$ cat src/rtl/act_unit.sv
// Two-stage activation pipeline: stage 1 captures a beat with its own config snapshot,
// stage 2 applies bypass / ReLU / leaky ReLU / clipped ReLU per lane behind valid/ready.
module act_unit #(
    parameter int DATA_WIDTH   = 12,
    parameter int CHANNELS     = 4,
    parameter int LEAK_SHIFT_W = 3
) (
    input  logic                           clk,
    input  logic                           rst,
    input  logic [1:0]                     act_mode,
    input  logic [LEAK_SHIFT_W-1:0]        act_leak_shift,
    input  logic [DATA_WIDTH-1:0]          act_clip_max,
    output logic                           act_ready_in,
    input  logic                           act_valid_in,
    input  logic [CHANNELS*DATA_WIDTH-1:0] act_data_in,
    input  logic                           act_ready_out,
    output logic                           act_valid_out,
    output logic [CHANNELS*DATA_WIDTH-1:0] act_data_out
);

    localparam int BUS_W = CHANNELS * DATA_WIDTH;

    typedef enum logic [1:0] {
        MODE_BYPASS = 2'd0,
        MODE_RELU   = 2'd1,
        MODE_LEAKY  = 2'd2,
        MODE_CLIP   = 2'd3
    } mode_e;

    logic                    s1_valid_q;
    logic [BUS_W-1:0]        s1_data_q;
    mode_e                   s1_mode_q;
    logic [LEAK_SHIFT_W-1:0] s1_shift_q;
    logic [DATA_WIDTH-1:0]   s1_clip_q;

    logic                    s2_valid_q;
    logic [BUS_W-1:0]        s2_data_q;
    logic [BUS_W-1:0]        s2_data_d;

    logic                    s2_load;
    logic                    in_xfer;

    function automatic logic [DATA_WIDTH-1:0] act_lane(
        input logic signed [DATA_WIDTH-1:0] x,
        input mode_e                        m,
        input logic [LEAK_SHIFT_W-1:0]      sh,
        input logic signed [DATA_WIDTH-1:0] clip
    );
        logic signed [DATA_WIDTH-1:0] lim;
        logic                         neg;
        neg = x[DATA_WIDTH-1];
        // A negative clip bound collapses clipped ReLU to all-zero output.
        lim = clip[DATA_WIDTH-1] ? '0 : clip;
        case (m)
            MODE_BYPASS: return x;
            MODE_RELU:   return neg ? '0 : x;
            MODE_LEAKY:  return neg ? (x >>> sh) : x;
            default:     return neg ? '0 : ((x > lim) ? lim : x);
        endcase
    endfunction

    // s2 can take a new beat when empty or when its current beat is leaving this cycle.
    assign s2_load      = !s2_valid_q || act_ready_out;
    assign act_ready_in = !s1_valid_q || s2_load;
    assign in_xfer      = act_valid_in && act_ready_in;

    // NOTE: every output of an always_comb gets a default before any conditional
    // assignment, so no path leaves it unassigned and no latch is inferred.
    always_comb begin
        s2_data_d = '0;
        for (int k = 0; k < CHANNELS; k++) begin
            s2_data_d[k*DATA_WIDTH +: DATA_WIDTH] =
                act_lane(s1_data_q[k*DATA_WIDTH +: DATA_WIDTH], s1_mode_q, s1_shift_q, s1_clip_q);
        end
    end

    // NOTE: state registers use non-blocking assignments so every flop samples
    // pre-edge values, regardless of statement order inside the block.
    always_ff @(posedge clk or negedge rst) begin
        if (!rst) begin
            s1_valid_q <= 1'b0;
            s1_data_q  <= '0;
            s1_mode_q  <= MODE_BYPASS;
            s1_shift_q <= '0;
            s1_clip_q  <= '0;
            s2_valid_q <= 1'b0;
            s2_data_q  <= '0;
        end else begin
            if (act_ready_in) begin
                s1_valid_q <= act_valid_in;
            end
            if (in_xfer) begin
                s1_data_q  <= act_data_in;
                s1_mode_q  <= mode_e'(act_mode);
                s1_shift_q <= act_leak_shift;
                s1_clip_q  <= act_clip_max;
            end
            if (s2_load) begin
                s2_valid_q <= s1_valid_q;
                if (s1_valid_q) begin
                    s2_data_q <= s2_data_d;
                end
            end
        end
    end

    assign act_valid_out = s2_valid_q;
    assign act_data_out  = s2_data_q;

endmodule
$ cat config.mk
export PLATFORM = asap7
export DESIGN_NAME = act_unit
export DESIGN_NICKNAME = d
export VERILOG_FILES = /design/src/rtl/act_unit.sv
export SDC_FILE = /design/constraint.sdc
export NUM_CORES = 1
export LEC_CHECK = 0
export ABC_AREA = 0
export CAP_MARGIN = 20
export CORE_ASPECT_RATIO = 1.25
export CORE_MARGIN = 1
export CORE_UTILIZATION = 30
export CORNER = WC
export CTS_CLUSTER_DIAMETER = 25
export DETAILED_ROUTE_END_ITERATION = 10
export DONT_BUFFER_PORTS = 1
export GPL_TIMING_DRIVEN = 0
export HOLD_SLACK_MARGIN = 2.0
export MAX_ROUTING_LAYER = M5
export PLACE_DENSITY_LB_ADDON = 0.15
export RECOVER_POWER = 50
export SYNTH_ARGS = -nofsm -noshare
export SYNTH_HDL_FRONTEND = slang
export SYNTH_SLANG_ARGS = --single-unit
$ cat constraint.sdc
# times in ps, capacitances in fF
create_clock -name clk -period 479 [get_ports clk]
set_input_delay 47.9 -clock clk [delete_from_list [all_inputs] [get_ports clk]]
set_output_delay 47.9 -clock clk [all_outputs]
set_load 1 [all_outputs]
==> metrics.yaml <==
run_status:
  status: "finished with violations"
  failed_checks: "slew limit, setup timing"
yosys:
  ys_ff_latch: 115
  synth.avg_cell_area_um2: 0.122
  synth_cell_type_count: 42
  synth_cells: 1181
  ys_warn_count: 1
  yosysSeqAreaShare: 0.303
  syn_area_um2: 144
routing:
  drc_errors: 0
  wl_um: 5100
  firstDrtPassIters: 6
  wl_m2_um: 2070
  maxUsedRoutingLayer: "M5"
  wl_m3_um: 2550
  drt-vias-per-instance: 7.50
  routed-wl-m4_um: 314
  first_iter_violations: 366
  ant_nets: 0
  routedWlPerCell_um: 2.89
  vias: 13200
place:
  place_hpwl_um: 3870
  gp_congestion: 0.667
  placed_cells: 1475
  io_buffers: 0
timing:
  timing.hold.ws_ps: 14.8
  fin_ws_ps: -125
  slew_headroom: -0.969
  slew_viol_final: 89
  period_share: 1.26
  worst_slew_pin_slew_ps: 630
  clock_skew_ps: 9.68
  rsz0062_at_grt: "true"
  hold_violations: 0
  setup_viol: 44
  fmax_ghz: 1.66
  min_period_ps: 604
clocking:
  clock_sinks: 115
  htree_levels: 4
  cts_tree: "built"
  cts-root-buf: "BUFx8"
  clockBufferDepth: 2
  clk_pin_slew_ps: 18
  clk_latency_ps: 116
  cts_buffers: 17
worst_setup_path:
  required_ps: 556
  worst-path-stages: 10
  path_buf_inv: 3
  path_max_fanout: 7
  timing.rr.end: "act_data_out[22]"
  path_cells: "BUFx12 > BUFx12f > AND2x4 > AO221x1 > OR4x1 > AO221x1 > AOI221x1 > BUFx3 > AND4x1 > AO221x1"
  crit_path_top_delay_cell: "DFFASRHQNx1"
  max_stage_delay_ps: 98
  cpMostUsedCell: "AO221x1"
  r2r_slack_ps: -125
  rr_worst_depth: 10
  cp.arrival_ps: 680
  criticalPathCategory: "flip-flop to flip-flop"
  cp-start-kind: "flip-flop"
  worstSetupEndpointType: "flip-flop"
  crit_family: "compound AO/OA/AOI/OAI gates"
  r2r_start: "s1_clip_q[11]"
die:
  fp.coreArea_um2: 475
  rows: 90
  pin_count: 119
  die-area_um2: 572
  fp.dieW_um: 21.6
  start_util: 0.303
  die_y_um: 26.5
hold_path:
  hp-start: "act_data_in[29]"
  min_to: "s1_data_q[29]"
  hold_path.class: "primary input to flip-flop"
  holdPathStages: 4
job:
  drv_cap: 0
global_route:
  overflow: 0
  grt_pass1_wl_um: 7240
  grt.total_usage: 0.138
  grt_pass1_vias: 11700
  grt_max_degree: 89
power_and_ir_drop:
  power.density_nw_per_um2: 6530
  vdd_drop_max_v: 0.00280
  leakagePower_nw: 1890
layout:
  regArea_um2: 43.6
  num-nets-final: 1642
  areaGrowthSynthToFinish_pct: 26.8
  final_cell_mix: "313 x BUFx2, 138 x AO21x1, 115 x DFFASRHQNx1, 115 x TIEHIx1, 108 x INVx1"
  multi_input_area_um2: 87.3
  final_common_cell: "BUFx2"
  fillers: 2563
  drive_above_1_share: 0.407
  instances_no_fill: 1766
  n_antenna_cell: 0
==> routing by layer <==
layer | vias to the layer above | GRT usage
M1 | 4869 | -
M2 | 7511 | 0.243
M3 | 735 | 0.223
M4 | 122 | 0.0195
M5 | 0 | 0.0288
M6 | 0 | -
M7 | - | -
==> cell usage after synthesis <==
library cell | instances | area [µm²]
BUFx12f | 6 | 1.57
NOR3x1 | 3 | 0.481
TIEHIx1 | 1 | 0.0437
AO22x1 | 3 | 0.394
BUFx2 | 82 | 5.98
OR3x1 | 69 | 6.04
OR4x1 | 8 | 0.816
OA31x2 | 1 | 0.219
AOI21x1 | 7 | 0.816
XOR2x2 | 2 | 0.321
AO21x2 | 1 | 0.102
BUFx3 | 8 | 0.700
OA211x2 | 84 | 9.80
MAJx2 | 8 | 1.05
AO32x1 | 1 | 0.117
AND5x2 | 2 | 0.583
OR2x2 | 13 | 1.14
AND3x1 | 53 | 4.64
OAI21x1 | 3 | 0.350
AND2x2 | 24 | 2.10
XNOR2x2 | 17 | 2.73
OR3x2 | 1 | 0.102
AO21x1 | 138 | 12.1
OA22x2 | 3 | 0.437
AOI221x1 | 7 | 1.43
INVx1 | 112 | 4.90
NAND2x1 | 100 | 8.75
NOR2x1 | 108 | 9.45
OA21x2 | 82 | 8.37
AND2x4 | 5 | 0.729
OR5x1 | 1 | 0.117
BUFx6f | 4 | 0.583
AND5x1 | 8 | 0.933
XNOR2x1 | 1 | 0.175
AND4x1 | 52 | 5.31
AO222x2 | 2 | 0.350
INVx8 | 1 | 0.146
AO221x1 | 41 | 5.98
AOI22x1 | 1 | 0.146
OAI22x1 | 1 | 0.146
DFFASRHQNx1 | 115 | 43.6
NAND3x1 | 2 | 0.321
==> sequential cells by signal, indices dropped and copies added, names as in the netlist <==
register	count
act_data_out	48
act_valid_out	1
s1_clip_q	12
s1_data_q	48
s1_mode_q	2
s1_shift_q	3
s1_valid_q	1
==> final cells by class <==
class | count | share of cell area
Tie cell | 115 | 0.0276
Inverter | 113 | 0.0280
Clock inverter | 10 | 0.00479
Multi-Input combinational cell | 852 | 0.478
Sequential cell | 115 | 0.239
Buffer | 100 | 0.0505
Clock buffer | 22 | 0.0332
Tap cell | 180 | 0.0288
Timing Repair Buffer | 259 | 0.110
==> worst reg2reg max path, delay by kind of cell, from the launching register on <==
kind | cells | stage delay, ps
buffers and inverters | 3 | 144
AO/OA/AOI/OAI | 4 | 187
AND/OR/NAND/NOR | 3 | 136
flip-flops | 1 | 98
==> where the power goes <==
part / internal, W / leakage (nW) / switching, W
Combinational: 0.000273 / 1460 / 0.000284
Sequential: 0.000250 / 277 / 0.0000470
Clock: 0.000218 / 145 / 0.000119
==> through the flow <==
| step | instance area, µm² | power, W | setup slack, ps | util | TNS, ps |
|---|---|---|---|---|---|
| after floorplan | 149 | 0.000700 | -63.5 | - | -2227 |
| after global routing | 183 | 0.00123 | -140 | 0.384 | -5352 |
| after CTS | 183 | 0.00119 | -120 | 0.384 | -4663 |
| after detailed placement | 154 | 0.000787 | -149 | 0.325 | -5721 |
| after global placement | 154 | 0.000786 | -154 | 0.325 | -5702 |
| final | 183 | 0.00119 | -125 | 0.384 | -4808 |
==> cells by family after synthesis <==
logic type,share of synthesized area
simple gates,0.288
other cells,0.000304
fa+ha+maj,0.00729
compound gates,0.283
flops,0.303
xor+xnor,0.0224
buf+inv,0.0964
==> how the worst max path moves through the flow <==
stage	from	end	slack, ps
floorplan	s1_clip_q[11]	act_data_out[10]	-64
global placement	s1_clip_q[11]	act_data_out[8]	-154
detailed placement	s1_clip_q[11]	act_data_out[10]	-149
CTS	s1_clip_q[11]	act_data_out[33]	-120
global route	s1_clip_q[11]	act_data_out[32]	-140
finish	s1_clip_q[11]	act_data_out[22]	-125
==> what timing repair did <==
| action | 4_1_cts | 5_1_grt |
|---|---|---|
| setup endpoints to repair | 44 | 44 |
| cloned | 6 | 1 |
| setup buffers | 46 | 0 |
| pin swaps | 37 | 22 |
| endpoints found under the hold margin | 182 | 0 |
| hold buffers | 207 | 0 |
No activity file was read; power rests on OpenSTA's default activity.
